[src/rtl/data_mem_initiator.sv]
// data_mem_initiator
//   Single-outstanding load/store initiator between a load/store client and
//   the data memory port. A command is accepted, checked for alignment,
//   issued as one req/gnt/rvalid transaction and answered with one response.
//   Byte enables and lane-replicated write data are built at accept time.
//   Load data is extracted from the addressed lane and sign/zero extended.
//
// Ports
//   clk, rst_n                 clock, async active-low reset
//   cmd_valid_i / cmd_ready_o  command handshake
//   cmd_we_i, cmd_size_i, cmd_signed_i, cmd_addr_i, cmd_wdata_i  command
//   rsp_valid_o / rsp_ready_i  response handshake
//   rsp_rdata_o, rsp_err_o     response payload
//   data_req_o, data_addr_o, data_we_o, data_be_o, data_wdata_o  bus request
//   data_gnt_i, data_rvalid_i, data_rdata_i, data_err_i          bus replies
//   busy_o                     any state other than IDLE
module data_mem_initiator #(
  parameter int ADDR_WIDTH = 8,
  parameter int DATA_WIDTH = 32,
  parameter int TIMEOUT    = 64
) (
  input  logic                  clk,
  input  logic                  rst_n,
  input  logic                  cmd_valid_i,
  output logic                  cmd_ready_o,
  input  logic                  cmd_we_i,
  input  logic [1:0]            cmd_size_i,
  input  logic                  cmd_signed_i,
  input  logic [ADDR_WIDTH-1:0] cmd_addr_i,
  input  logic [DATA_WIDTH-1:0] cmd_wdata_i,
  output logic                  rsp_valid_o,
  input  logic                  rsp_ready_i,
  output logic [DATA_WIDTH-1:0] rsp_rdata_o,
  output logic                  rsp_err_o,
  output logic                  data_req_o,
  output logic [ADDR_WIDTH-1:0] data_addr_o,
  output logic                  data_we_o,
  output logic [3:0]            data_be_o,
  output logic [DATA_WIDTH-1:0] data_wdata_o,
  input  logic                  data_gnt_i,
  input  logic                  data_rvalid_i,
  input  logic [DATA_WIDTH-1:0] data_rdata_i,
  input  logic                  data_err_i,
  output logic                  busy_o
);

  localparam int CW = (TIMEOUT > 2) ? $clog2(TIMEOUT) : 1;
  localparam logic [CW-1:0] CNT_MAX = CW'(TIMEOUT - 1);

  typedef enum logic [1:0] {IDLE, REQ, WAIT, RESP} state_e;

  state_e                  state_q;
  logic                    we_q, signed_q;
  logic [1:0]              size_q, off_q;
  logic [ADDR_WIDTH-1:0]   addr_q;
  logic [3:0]              be_q;
  logic [DATA_WIDTH-1:0]   wdata_q, rdata_q;
  logic                    err_q;
  logic [CW-1:0]           cnt_q;

  logic                    legal_d;
  logic [3:0]              be_d;
  logic [DATA_WIDTH-1:0]   wdata_d, rdata_d;
  logic [7:0]              rbyte;
  logic [15:0]             rhalf;

  // Command decode: alignment check, byte enables, lane replication.
  always_comb begin
    legal_d = 1'b0;
    be_d    = 4'b0000;
    wdata_d = cmd_wdata_i;
    case (cmd_size_i)
      2'b00: begin
        legal_d = 1'b1;
        be_d    = 4'b0001 << cmd_addr_i[1:0];
        wdata_d = {4{cmd_wdata_i[7:0]}};
      end
      2'b01: begin
        legal_d = ~cmd_addr_i[0];
        be_d    = 4'b0011 << cmd_addr_i[1:0];
        wdata_d = {2{cmd_wdata_i[15:0]}};
      end
      2'b10: begin
        legal_d = (cmd_addr_i[1:0] == 2'b00);
        be_d    = 4'b1111;
      end
      default: legal_d = 1'b0;
    endcase
  end

  // Load lane extraction and extension from the latched command.
  always_comb begin
    rbyte = data_rdata_i[{off_q, 3'b000} +: 8];
    rhalf = off_q[1] ? data_rdata_i[31:16] : data_rdata_i[15:0];
    case (size_q)
      2'b00:   rdata_d = {{24{signed_q & rbyte[7]}}, rbyte};
      2'b01:   rdata_d = {{16{signed_q & rhalf[15]}}, rhalf};
      default: rdata_d = data_rdata_i;
    endcase
  end

  always_ff @(posedge clk or negedge rst_n) begin
    if (!rst_n) begin
      state_q  <= IDLE;
      we_q     <= 1'b0;
      signed_q <= 1'b0;
      size_q   <= 2'b00;
      off_q    <= 2'b00;
      addr_q   <= '0;
      be_q     <= 4'b0000;
      wdata_q  <= '0;
      rdata_q  <= '0;
      err_q    <= 1'b0;
      cnt_q    <= '0;
    end else begin
      case (state_q)
        IDLE: if (cmd_valid_i) begin
          we_q     <= cmd_we_i;
          signed_q <= cmd_signed_i;
          size_q   <= cmd_size_i;
          off_q    <= cmd_addr_i[1:0];
          addr_q   <= {cmd_addr_i[ADDR_WIDTH-1:2], 2'b00};
          be_q     <= be_d;
          wdata_q  <= wdata_d;
          rdata_q  <= '0;
          cnt_q    <= '0;
          // Illegal commands answer directly without touching the bus.
          err_q    <= ~legal_d;
          state_q  <= legal_d ? REQ : RESP;
        end
        REQ: begin
          // A grant in the timeout cycle still wins.
          if (data_gnt_i) begin
            cnt_q   <= '0;
            state_q <= WAIT;
          end else if (cnt_q == CNT_MAX) begin
            err_q   <= 1'b1;
            state_q <= RESP;
          end else begin
            cnt_q <= cnt_q + CW'(1);
          end
        end
        WAIT: begin
          if (data_rvalid_i) begin
            rdata_q <= (we_q || data_err_i) ? '0 : rdata_d;
            err_q   <= data_err_i;
            state_q <= RESP;
          end else if (cnt_q == CNT_MAX) begin
            err_q   <= 1'b1;
            state_q <= RESP;
          end else begin
            cnt_q <= cnt_q + CW'(1);
          end
        end
        RESP: if (rsp_ready_i) state_q <= IDLE;
        default: state_q <= IDLE;
      endcase
    end
  end

  assign cmd_ready_o  = (state_q == IDLE);
  assign busy_o       = (state_q != IDLE);
  assign data_req_o   = (state_q == REQ);
  assign rsp_valid_o  = (state_q == RESP);
  assign rsp_rdata_o  = rdata_q;
  assign rsp_err_o    = err_q;
  assign data_addr_o  = addr_q;
  assign data_we_o    = we_q;
  assign data_be_o    = be_q;
  assign data_wdata_o = wdata_q;

endmodule

[config.mk]
export PLATFORM = ihp-sg13g2
export DESIGN_NAME = data_mem_initiator
export DESIGN_NICKNAME = d
export VERILOG_FILES = /design/src/rtl/data_mem_initiator.sv
export SDC_FILE = /design/constraint.sdc
export NUM_CORES = 1
export LEC_CHECK = 0
export ABC_AREA = 1
export BUFFER_PORTS_ARGS = -buffer_cell sg13g2_buf_2
export CELL_PAD_IN_SITES_DETAIL_PLACEMENT = 1
export CELL_PAD_IN_SITES_GLOBAL_PLACEMENT = 2
export CORE_ASPECT_RATIO = 1.5
export CORE_MARGIN = 24
export CORE_UTILIZATION = 34
export DETAILED_ROUTE_END_ITERATION = 6
export HOLD_SLACK_MARGIN = 0.12
export PLACE_DENSITY = 0.85
export RECOVER_POWER = 50
export SYNTH_ARGS = -nofsm -noshare
export SYNTH_HDL_FRONTEND = slang
export SYNTH_SLANG_ARGS = --single-unit
[constraint.sdc]
create_clock -name clk -period 1.8 [get_ports clk]
set_input_delay 0.18 -clock clk [delete_from_list [all_inputs] [get_ports clk]]
set_output_delay 0.18 -clock clk [all_outputs]
set_load 0.005 [all_outputs]
# [Word-level counts from Yosys, hierarchy flattened]
# Cells that the tools add are included.
[word_totals] reg_bits=89 input_bits=83 out_inout_bits=82 elab_cells=70
[op_classes] addsub=1 n_eq_ne=12 n_shift=3 mux=26 bitwise_logic=4 n_reduce_logical=13
[op_table] operator="$pmux W32 S2" count=3
[op_table] operator="$mux W32" count=3
[op_table] operator="$shiftx A32 B6 Y8" count=1
[op_table] operator="$mux W6" count=4
[op_table] operator="$pmux W6 S3" count=1
[op_table] operator="$mux W16" count=1
[op_table] operator="$mux W2" count=6
[op_table] operator="$pmux W4 S3" count=1
[op_table] operator="$reduce_and A3 Y1" count=3
[op_table] operator="$logic_not A2 Y1" count=4
[op_table] operator="$ne A2 B2 Y1 const B" count=4
[op_table] operator="$pmux W2 S4" count=1
[op_table] operator="$add A6 B1 Y6 const B" count=1
[op_table] operator="$eq A2 B1 Y1 const B" count=3
[op_table] operator="$eq A2 B2 Y1 const B" count=3
[op_table] operator="$eq A6 B6 Y1 const B" count=1
[op_table] operator="$pmux W1 S3" count=2
[op_table] operator="$mux W1" count=4
[op_table] operator="$reduce_and A2 Y1" count=2
[op_table] operator="$reduce_bool A2 Y1" count=2
[op_table] operator="$shl A1 B2 Y4 const A" count=1
[op_table] operator="$shl A2 B2 Y4 const A" count=1
[op_table] operator="$reduce_bool A3 Y1" count=1
[op_table] operator="$and A1 B1 Y1" count=2
[op_table] operator="3 further kinds" count=4

# [Depth between registers and ports, before layout]
# Gate-level depths: netlist (run 1).
[logic_depth] ltp_word=6 ltp_mapped=11 mapped_depth_nobuf=9

# [Least setup slack after synthesis (run 1)]
# OpenSTA, ideal clock, no wires.
[synth_timing] path_type="reg-to-reg" from="reg state_q[1]" to="reg rdata_q[10], in the netlist rsp_rdata_o[10]" setup_ps=130 t_arrival_ps=1038 t_required_ps=1670 path_slack_ps=632 path_stages_with_launch=11 n_path_buf=3 synth_period_minus_slack_ps=1168 path_cell_list="dfrbpq_1 buf_8 nor2_2 nand2_2 buf_4 inv_4 nor2_2 nor4_2 buf_8 nand2_1 o21ai_1"
[synth_between] elab_chain_len=3 elab_cells_between_ends=7 cone_classes="eq/ne: 3; mux: 1; reduce/logical: 3"
[synth_rtl] element="from (decl)" line_no="52" rtl="state_e state_q;"
[synth_rtl] element="from (signal assigned)" line_no="129" rtl="state_q <= legal_d ? REQ : RESP;"
[synth_rtl] element="$logic_not A2 Y1 *"
[synth_rtl] element="named net cmd_ready_o" line_no="25" rtl="output logic cmd_ready_o,"
[synth_rtl] element="$ne A2 B2 Y1 (no source line) or $reduce_bool A2 Y1 (tied branches)"
[synth_rtl] element="$reduce_and A3 Y1 (no source line)"
[synth_rtl] element="to (signal assigned)" line_no="145" rtl="rdata_q <= (we_q || data_err_i) ? '0 : rdata_d;"
[synth_rtl] element="to (decl)" line_no="57" rtl="logic [DATA_WIDTH-1:0] wdata_q, rdata_q;"
# Mark *: on every way through the listed nets, which the timed path passes. The rest lies on a longest branch.
# A chain may end at the register's enable or synchronous reset.

# [Worst setup path after layout (run 1)]
[layout_timing] from="reg state_q[1]" to="reg rdata_q[22], in the netlist rsp_rdata_o[22]"
[layout_between] elab_chain_len=3 elab_cells_between_ends=7 cone_classes="eq/ne: 3; mux: 1; reduce/logical: 3"
[layout_rtl] element="$eq A2 B2 Y1 or $logic_not A2 Y1 (tied branches)" line_no="116" rtl="case (state_q)"
[layout_rtl] element="$ne A2 B2 Y1 (no source line) or $reduce_bool A2 Y1 (tied branches)"
[layout_rtl] element="$reduce_and A3 Y1 (no source line)"
# Parallel ways exist; a longest one is shown, timed or not.

==> results by group, run 1 <==
Placed design
  – Port Buf Inserts: 162
  – GP Congestion: 0.597
  – Pre-CTS WS: 0.348 ns
  – Post-DP HPWL: 20.1 mm

Critical path
  – Crit-path cells: nor2_2 -> nand2_2 -> inv_4 -> nor2_2 -> nor4_2 -> buf_1 -> nand2_1 -> nand2_1
  – Crit path largest cell delay: 0.34 ns
  – R2r endpoint: rsp_rdata_o[22]
  – Reg-to-Reg Start: state_q[1]
  – Critical Path Source Type: flop
  – Crit. End Element: flop
  – Required time of the critical path: 1.98 ns
  – Critical-path maximum fanout: 8
  – Reg2reg path depth: 8
  – R2R setup slack: 0.36 ns
  – Arrival @ worst endpoint: 1.62 ns
  – Critical path class: reg2reg
  – Crit-path slowest cell: nor4_2

Timing
  – Max-fanout violation count: 1
  – Setup TNS: 0 ns
  – Fin. max-slew vios: 0
  – Total count of hold-check failures in the final report: 0
  – Setup violators final: 0
  – Unrepaired setup endpoints after global routing: false
  – Final worst slack: 0.360 ns
  – Fmax: 694 MHz
  – Post-Route Skew: 0.0194 ns
  – Rel. slew slack: 82.9%
  – Fin crit share: 80.0%
  – Post-route minimum period: 1.44 ns
  – Slew at the pin closest to its max-slew limit: 0.429 ns

Routing
  – DR WL Metal4: 590 um
  – WL Metal3: 11.3 mm
  – Wire per inst: 30.4 um
  – Via count: 4678
  – Top sig layer: Metal4
  – Drt initial violations: 220
  – Routed WL: 24.7 mm
  – Final ANT Viol Nets: 0
  – DRT Metal2 WL: 12.8 mm
  – First drt pass iteration count: 4
  – Vias per cell: 5.76
  – DRC errors left: 0

Floorplan
  – CORE AREA: 0.0242 mm2
  – Tapcells: 0
  – Die Area: 0.0424 mm2
  – Die Wd: 176 um
  – Die Y: 241 um
  – Starting density of the core: 34.7%
  – Row cnt: 50
  – Ports: 165

CTS
  – Clock Pin Slew Worst Setup and Hold Paths: 0.03 ns
  – CTS tree: built
  – CTS Buf Count: 17
  – H-Tree Depth: 4
  – Post_cts resized: 0
  – TritonCTS Sinks: 89
  – Root cell of the clock tree: buf_8
  – Skew-Pair Late Insertion Delay: 0.31 ns
  – CTS hold repair buffers: 33
  – Deepest clock path buffer count: 2
  – Post-CTS Setup Repair Bufs: 0

Global route
  – Global-route wire length before repair: 37.3 mm
  – Grt total ovfl: 0
  – Initial antenna violation count: 0
  – GR Util All Layers: 7.91%
  – Vias in the first global route: 5060
  – Largest net degree at the start of global routing: 17

Power
  – Combinational cell fraction of total power: 27.3%
  – PD cells: 737 mW/mm2
  – Leak pwr: 0.813 uW
  – Power share of the clock group: 24.1%
  – Switching Share: 27.5%
  – Switching pwr: 2260 uW
  – Reg power frac: 48.5%
  – Internal Power: 5960 uW
  – Worst vdd ir: 9.79 mV

Yosys
  – Synth Warn #: 1
  – Top cells by area, synth: dfrbpq_1 52%, nand2_1 14%, o21ai_1 5.8%
  – Synthesized area: 0.00840 mm2
  – Synth area leader: dfrbpq_1
  – Avg Inst Size Synth: 14.8 um2
  – Post-Synthesis Cells: 569
  – Sequential-to-total area share from yosys stat: 51.9%
  – Unique masters post-synth: 31
  – Synth top area share: 51.9%
  – #FFs+latches synth: 89

Min path
  – Min-delay worst type: in2reg
  – Hold path depth: 3
  – HP Start: cmd_wdata_i[24]
  – Hold worst-path end: data_wdata_o[24]

Final layout
  – Reg area: 0.00436 mm2
  – Ant. Diodes: 0
  – Area growth from synthesis to layout: 32.9%
  – Fillers: 1715
  – Fraction of layout cells with a size suffix above 1: 14.2%
  – Fin nets: 890
  – Area of the multi-input gates: 0.00329 mm2

Outcome
  – Status: complete, but fails checks
  – Failing checks: max-fanout violations

Flow run
  – Max_cap viols: 0
==> critical path, delay by kind of cell (launching register included) <==
family	cells	cell delay, ns
DFF	1	0.23
buffers and inverters	2	0.30
and+or+nand+nor	6	0.80
==> layout by cell type, fill, tap and decap left out, types with 2 or more instances in the layout <==
cell           Yosys  final
and2_1             2      2
a21o_1             8      8
o21ai_1           54     54
a21oi_1           23     23
nor2_1            23     23
inv_1             77     84
nor3_1             5      5
nor2_2             3      3
nand2_1          160    160
buf_16             0     16
nor2b_1            4      4
mux2_1            13     13
nand2_2            3      3
a221oi_1           4      4
nand3_1           24     24
nand2b_1           3      3
buf_1             22    129
buf_2              4     86
dfrbpq_1          89     89
a22oi_1           33     33
tielo              1      2
dlygate4sd3_1      0     34
==> kinds of logic after synthesis <==
logic type | count (synthesis) | share of synthesized area [%]
buffers and inverters | 110 | 8.84
and+or+nand+nor | 232 | 21.5
other | 1 | 0.0864
DFF | 89 | 51.9
muxes | 13 | 2.81
xor gates and xnor gates | 1 | 0.173
AOI/OAI and AO/OA | 123 | 14.7
==> power by group through the flow <==
stage / Combinational (uW) / Sequential, uW / Clock [uW]
global route: 2550 / 4060 / 2120
finish: 2250 / 3990 / 1980
detailed placement: 2370 / 4020 / 0
CTS: 2410 / 4010 / 2030
global placement: 2280 / 4010 / 0
floorplan: 1300 / 3950 / 0
==> per-stage QoR <==
| step | util (%) | total power (uW) | instance area [um2] | instances | hold WS [ns] |
|---|---|---|---|---|---|
| after floorplan | - | 5240 | 8410 | 570 | 0.276 |
| after global placement | 41.1 | 6290 | 9970 | 754 | 0.281 |
| after detailed placement | 41.1 | 6390 | 9970 | 754 | 0.283 |
| after CTS | 46.6 | 8450 | 11300 | 811 | 0.127 |
| after global routing | 46.1 | 8730 | 11200 | 812 | 0.120 |
| final | 46.1 | 8220 | 11200 | 812 | 0.145 |
==> flip-flops by register name (all words and copies together), names as in the netlist <==
register and count:
cnt_q 6, data_addr_o 6, data_be_o 4, data_wdata_o 32, data_we_o 1, off_q 2
rsp_err_o 1, rsp_rdata_o 32, signed_q 1, size_q 2, state_q 2
==> routing by layer <==
layer,vias to the layer above,GRT usage (%)
Metal5,-,0
Metal4,0,0
Metal3,80,12.4
Metal2,2208,20.0
Metal1,2390,-
==> how the worst max path moves through the flow <==
stage	to	depth (start not counted)	slack, ns	start
global placement	rsp_rdata_o[29]	8	0.42	state_q[1]
CTS	rsp_rdata_o[22]	8	0.33	state_q[1]
detailed placement	rsp_rdata_o[18]	8	0.35	state_q[1]
global route	rsp_rdata_o[18]	8	0.20	state_q[1]
floorplan	rsp_rdata_o[10]	10	0.63	state_q[1]
finish	rsp_rdata_o[22]	8	0.36	state_q[1]
==> Yosys cell counts, drive strengths merged <==
| cell | instances |
|---|---|
| nand2 | 163 |
| dfrbpq | 89 |
| inv | 79 |
| o21ai | 54 |
| a22oi | 33 |
| buf | 31 |
| nor2 | 26 |
| a21oi | 24 |
| nand3 | 24 |
| mux2 | 13 |
| a21o | 8 |
| nor3 | 6 |
| nor2b | 5 |
| a221oi | 4 |
| nand2b | 3 |
| and2 | 2 |
| nor4 | 2 |
| or2 | 1 |
| tielo | 1 |
| xnor2 | 1 |
==> final cells by class <==
type | count | share of cell area [%]
Tie cell | 2 | 0.130
Clock inverter | 7 | 0.341
Timing Repair Buffer | 249 | 20.4
Clock buffer | 17 | 6.71
Inverter | 79 | 3.92
Sequential cell | 89 | 39.1
Multi-Input combinational cell | 369 | 29.5
Power figures use the tool's default switching activity.
==> run 2, diff against run 1 <==
--- a/config.mk
+++ b/config.mk
@@ -11,10 +11,10 @@
 export CELL_PAD_IN_SITES_GLOBAL_PLACEMENT = 2
 export CORE_ASPECT_RATIO = 1.5
 export CORE_MARGIN = 24
-export CORE_UTILIZATION = 34
+export CORE_UTILIZATION = 29
 export DETAILED_ROUTE_END_ITERATION = 6
 export HOLD_SLACK_MARGIN = 0.12
-export PLACE_DENSITY = 0.85
+export PLACE_DENSITY = 0.76
 export RECOVER_POWER = 50
 export SYNTH_ARGS = -nofsm -noshare
 export SYNTH_HDL_FRONTEND = slang
==> constraint.sdc (replaced) <==
create_clock -name clk -period 1.25 [get_ports clk]
set_input_delay 0.125 -clock clk [delete_from_list [all_inputs] [get_ports clk]]
set_output_delay 0.125 -clock clk [all_outputs]
set_load 0.005 [all_outputs]
==> run 2 against run 1 <==
  * The flow still finishes with violations (max-fanout violations)
  * Die area rose by 13%
  * Sequential share of layout area fell by 2.0 points
  * Wire length rose by 6.0%
  * Core utilization fell by 4.4 points
  * Register-to-register slack got worse by 0.27 ns
  * Sequential power rose by 45%
  * First-iteration DRC count fell by 22%
  * Largest cell class unchanged
  * Sequential cell count did not move
  * Cell count rose by 4.9%
  * Clock skew fell by 0.011 ns
  * Global-route usage fell by 0.55 points
==> results by group, run 2 (synthesis gave the netlist of run 1 again) <==
Outcome
  – Status: complete, but fails checks (unchanged)
  – Failing checks: max-fanout violations (unchanged)

Routing
  – Routed WL: 26.1 mm (was 24.7 mm)
  – First drt pass iteration count: 4 (unchanged)
  – Final ANT Viol Nets: 0 (unchanged)
  – DRT Metal2 WL: 13.7 mm (was 12.8 mm)
  – DR WL Metal4: 413 um (was 590 um)
  – Drt initial violations: 172 (was 220)
  – Wire per inst: 30.7 um (was 30.4 um)
  – Via count: 4710 (was 4678)
  – Vias per cell: 5.53 (was 5.76)
  – DRC errors left: 0 (unchanged)
  – WL Metal3: 12.0 mm (was 11.3 mm)

Critical path
  – Crit-path cells: inv_2 -> nand2_2 -> nor2b_2 -> nor2_2 -> nor4_2 -> buf_8 -> buf_8 -> buf_4 -> nand2_1 -> nand2_1 (was nor2_2 -> nand2_2 -> inv_4 -> nor2_2 -> nor4_2 -> buf_1 -> nand2_1 -> nand2_1)
  – Crit path largest cell delay: 0.20 ns (was 0.34 ns)
  – Critical path class: reg2reg (unchanged)
  – CP Buf/Inv Count: 4 (was 2)
  – Critical-path maximum fanout: 8 (unchanged)
  – Arrival @ worst endpoint: 1.34 ns (was 1.62 ns)
  – Crit path from: state_q[0] (was state_q[1])
  – Crit-path slowest cell: dfrbpq_2 (was nor4_2)
  – Reg-to-Reg Start: state_q[0] (was state_q[1])
  – Critical Path Source Type: flop (unchanged)
  – Largest delay share family, worst path: simple AND/OR/NAND/NOR gates (unchanged)
  – Required time of the critical path: 1.43 ns (was 1.98 ns)
  – Crit. End Element: flop (unchanged)

CTS
  – Clock Pin Slew Worst Setup and Hold Paths: 0.03 ns (about the same)
  – TritonCTS Sinks: 89 (unchanged)
  – CTS tree: built (unchanged)
  – Deepest clock path buffer count: 2 (unchanged)
  – Skew-Pair Late Insertion Delay: 0.30 ns (was 0.31 ns)
  – H-Tree Depth: 4 (unchanged)
  – Root cell of the clock tree: buf_8 (unchanged)
  – CTS Buf Count: 17 (unchanged)

Power
  – Power Total: 12200 uW (was 8220 uW)
  – Switching Share: 27.5% (about the same)
  – Leak pwr: 1.03 uW (was 0.813 uW)
  – Combinational cell fraction of total power: 29.0% (was 27.3%)
  – Worst vdd ir: 13.9 mV (was 9.79 mV)
  – Reg power frac: 47.5% (was 48.5%)
  – PD cells: 1030 mW/mm2 (was 737 mW/mm2)
  – Switching pwr: 3350 uW (was 2260 uW)
  – Internal Power: 8830 uW (was 5960 uW)
  – Power share of the clock group: 23.5% (was 24.1%)

Timing
  – Setup violators final: 0 (unchanged)
  – Post-route minimum period: 1.16 ns (was 1.44 ns)
  – Rel. slew slack: 86.5% (was 82.9%)
  – Fin crit share: 92.9% (was 80.0%)
  – Slew at the pin closest to its max-slew limit: 0.338 ns (was 0.429 ns)
  – Final worst slack: 0.0891 ns (was 0.360 ns)
  – Fin. max-slew vios: 0 (unchanged)
  – Unrepaired setup endpoints after global routing: false (unchanged)
  – Total count of hold-check failures in the final report: 0 (unchanged)
  – Post-Route Skew: 0.00856 ns (was 0.0194 ns)
  – Max-fanout violation count: 1 (unchanged)
  – Setup TNS: 0 ns (unchanged)
  – Fmax: 861 MHz (was 694 MHz)

Global route
  – Most Crowded Layer GR: Metal2 (unchanged)
  – Initial antenna violation count: 0 (unchanged)
  – Metal2 Track Usage GR: 18.2% (was 20.0%)
  – Grt total ovfl: 0 (unchanged)
  – Metal4 Use GR: 0.139% (was 0%)
  – Largest net degree at the start of global routing: 17 (unchanged)
  – GR Util All Layers: 7.36% (was 7.91%)
  – Vias in the first global route: 5148 (was 5060)
  – Global-route wire length before repair: 38.9 mm (was 37.3 mm)
  – Metal3 Usage GRT: 11.8% (was 12.4%)

Final layout
  – Fraction of layout cells with a size suffix above 1: 19.8% (was 14.2%)
  – Final Cell Area: 0.0118 mm2 (was 0.0112 mm2)
  – Fin nets: 930 (was 890)
  – Commonest non-fill, non-tap cell in the layout: nand2_1 (unchanged)
  – Area of the multi-input gates: 0.00329 mm2 (about the same)
  – Area growth from synthesis to layout: 40.4% (was 32.9%)
  – Ant. Diodes: 0 (unchanged)
  – Reg area: 0.00437 mm2 (was 0.00436 mm2)
  – Most frequent cells in the layout: 160 x nand2_1, 131 x buf_2, 99 x buf_1, 86 x dfrbpq_1, 83 x inv_1 (was 160 x nand2_1, 129 x buf_1, 89 x dfrbpq_1, 86 x buf_2, 84 x inv_1)
  – Fillers: 2049 (was 1715)

Min path
  – Min-delay worst type: in2reg (unchanged)
  – HP Start: data_rdata_i[25] (was cmd_wdata_i[24])

Flow run
  – Max_cap viols: 0 (unchanged)

Floorplan
  – Die Area: 0.0479 mm2 (was 0.0424 mm2)
  – Die Y: 256 um (was 241 um)
  – Row cnt: 54 (was 50)
  – Die Wd: 187 um (was 176 um)
  – Tapcells: 0 (unchanged)
  – Starting density of the core: 29.7% (was 34.7%)
  – Ports: 165 (unchanged)
  – CORE AREA: 0.0283 mm2 (was 0.0242 mm2)

Placed design
  – GP Congestion: 0.590 (was 0.597)
  – Pre-CTS WS: 0.0315 ns (was 0.348 ns)
  – Port Buf Inserts: 162 (unchanged)
  – Post-DP Area: 0.0101 mm2 (was 0.00997 mm2)
  – Post-DP HPWL: 20.7 mm (was 20.1 mm)
-- run 2: cell types whose count changed in the layout (fill, tap and decap cells not counted), moves of 3 or more --
cell	before	now
buf_2	86	131
buf_1	129	99
dlygate4sd3_1	34	55
buf_8	1	4
dfrbpq_1	89	86
dfrbpq_2	0	3
-- run 2: area by class of cell --
cell class              count  share of cell area (%)
tie cells                   2                   0.123
multi-input cells         369                    27.9
flip-flops and latches     89                    37.0
inverters                  79                    3.72
clock inverters             7                   0.323
clock buffers              17                    6.35
repair buffers            289                    24.5
-- run 2: per-stage QoR --
step | instances | utilization (%) | hold WS, ns
final | 852 | 41.6 | 0.131
after global routing | 852 | 41.6 | 0.132
after CTS | 845 | 41.7 | 0.120
after detailed placement | 766 | 35.7 | 0.285
after global placement | 766 | 35.7 | 0.282
after floorplan | 570 | - | 0.222
-- run 2: final timing paths --
check / to / slack [ns] / cells past startpoint
min in group asynchronous: rsp_rdata_o[23] / 0.30 / 1
max in group asynchronous: data_be_o[1] / 0.46 / 3
worst max-delay path: rsp_rdata_o[3] / 0.09 / 10
worst min register to register: rsp_rdata_o[27] / 0.29 / 2
worst min-delay path: rsp_rdata_o[25] / 0.13 / 5
worst max register to register: rsp_rdata_o[3] / 0.09 / 10
-- run 2: tightest hold or removal path, cell delays in order --
cell and delay, ns:
buf_2 0.06, nand2_1 0.04, nand3_1 0.08, nand2_1 0.04
nand2_1 0.04
-- run 2: routing by layer --
metal	share of wire, %	vias up
Metal1	-	2473
Metal2	53	2178
Metal3	46	57
Metal4	1.6	2
Metal5	0.023	-
-- run 2: power groups by stage --
stage | registers, uW | clock network (uW) | logic (uW)
2_1_floorplan | 5680 | 0 | 1870
3_3_place_gp | 5790 | 0 | 3430
3_5_place_dp | 5810 | 0 | 3500
4_1_cts | 5790 | 2940 | 3610
5_1_grt | 5890 | 3070 | 3980
6_report | 5780 | 2860 | 3540
-- run 2: what timing repair did --
action | CTS | global route
endpoints found under the hold margin | 55 | 0
setup buffers | 0 | 7
gates resized for setup | 0 | 11
hold buffers | 55 | 0
endpoints found under the setup margin | 0 | 32
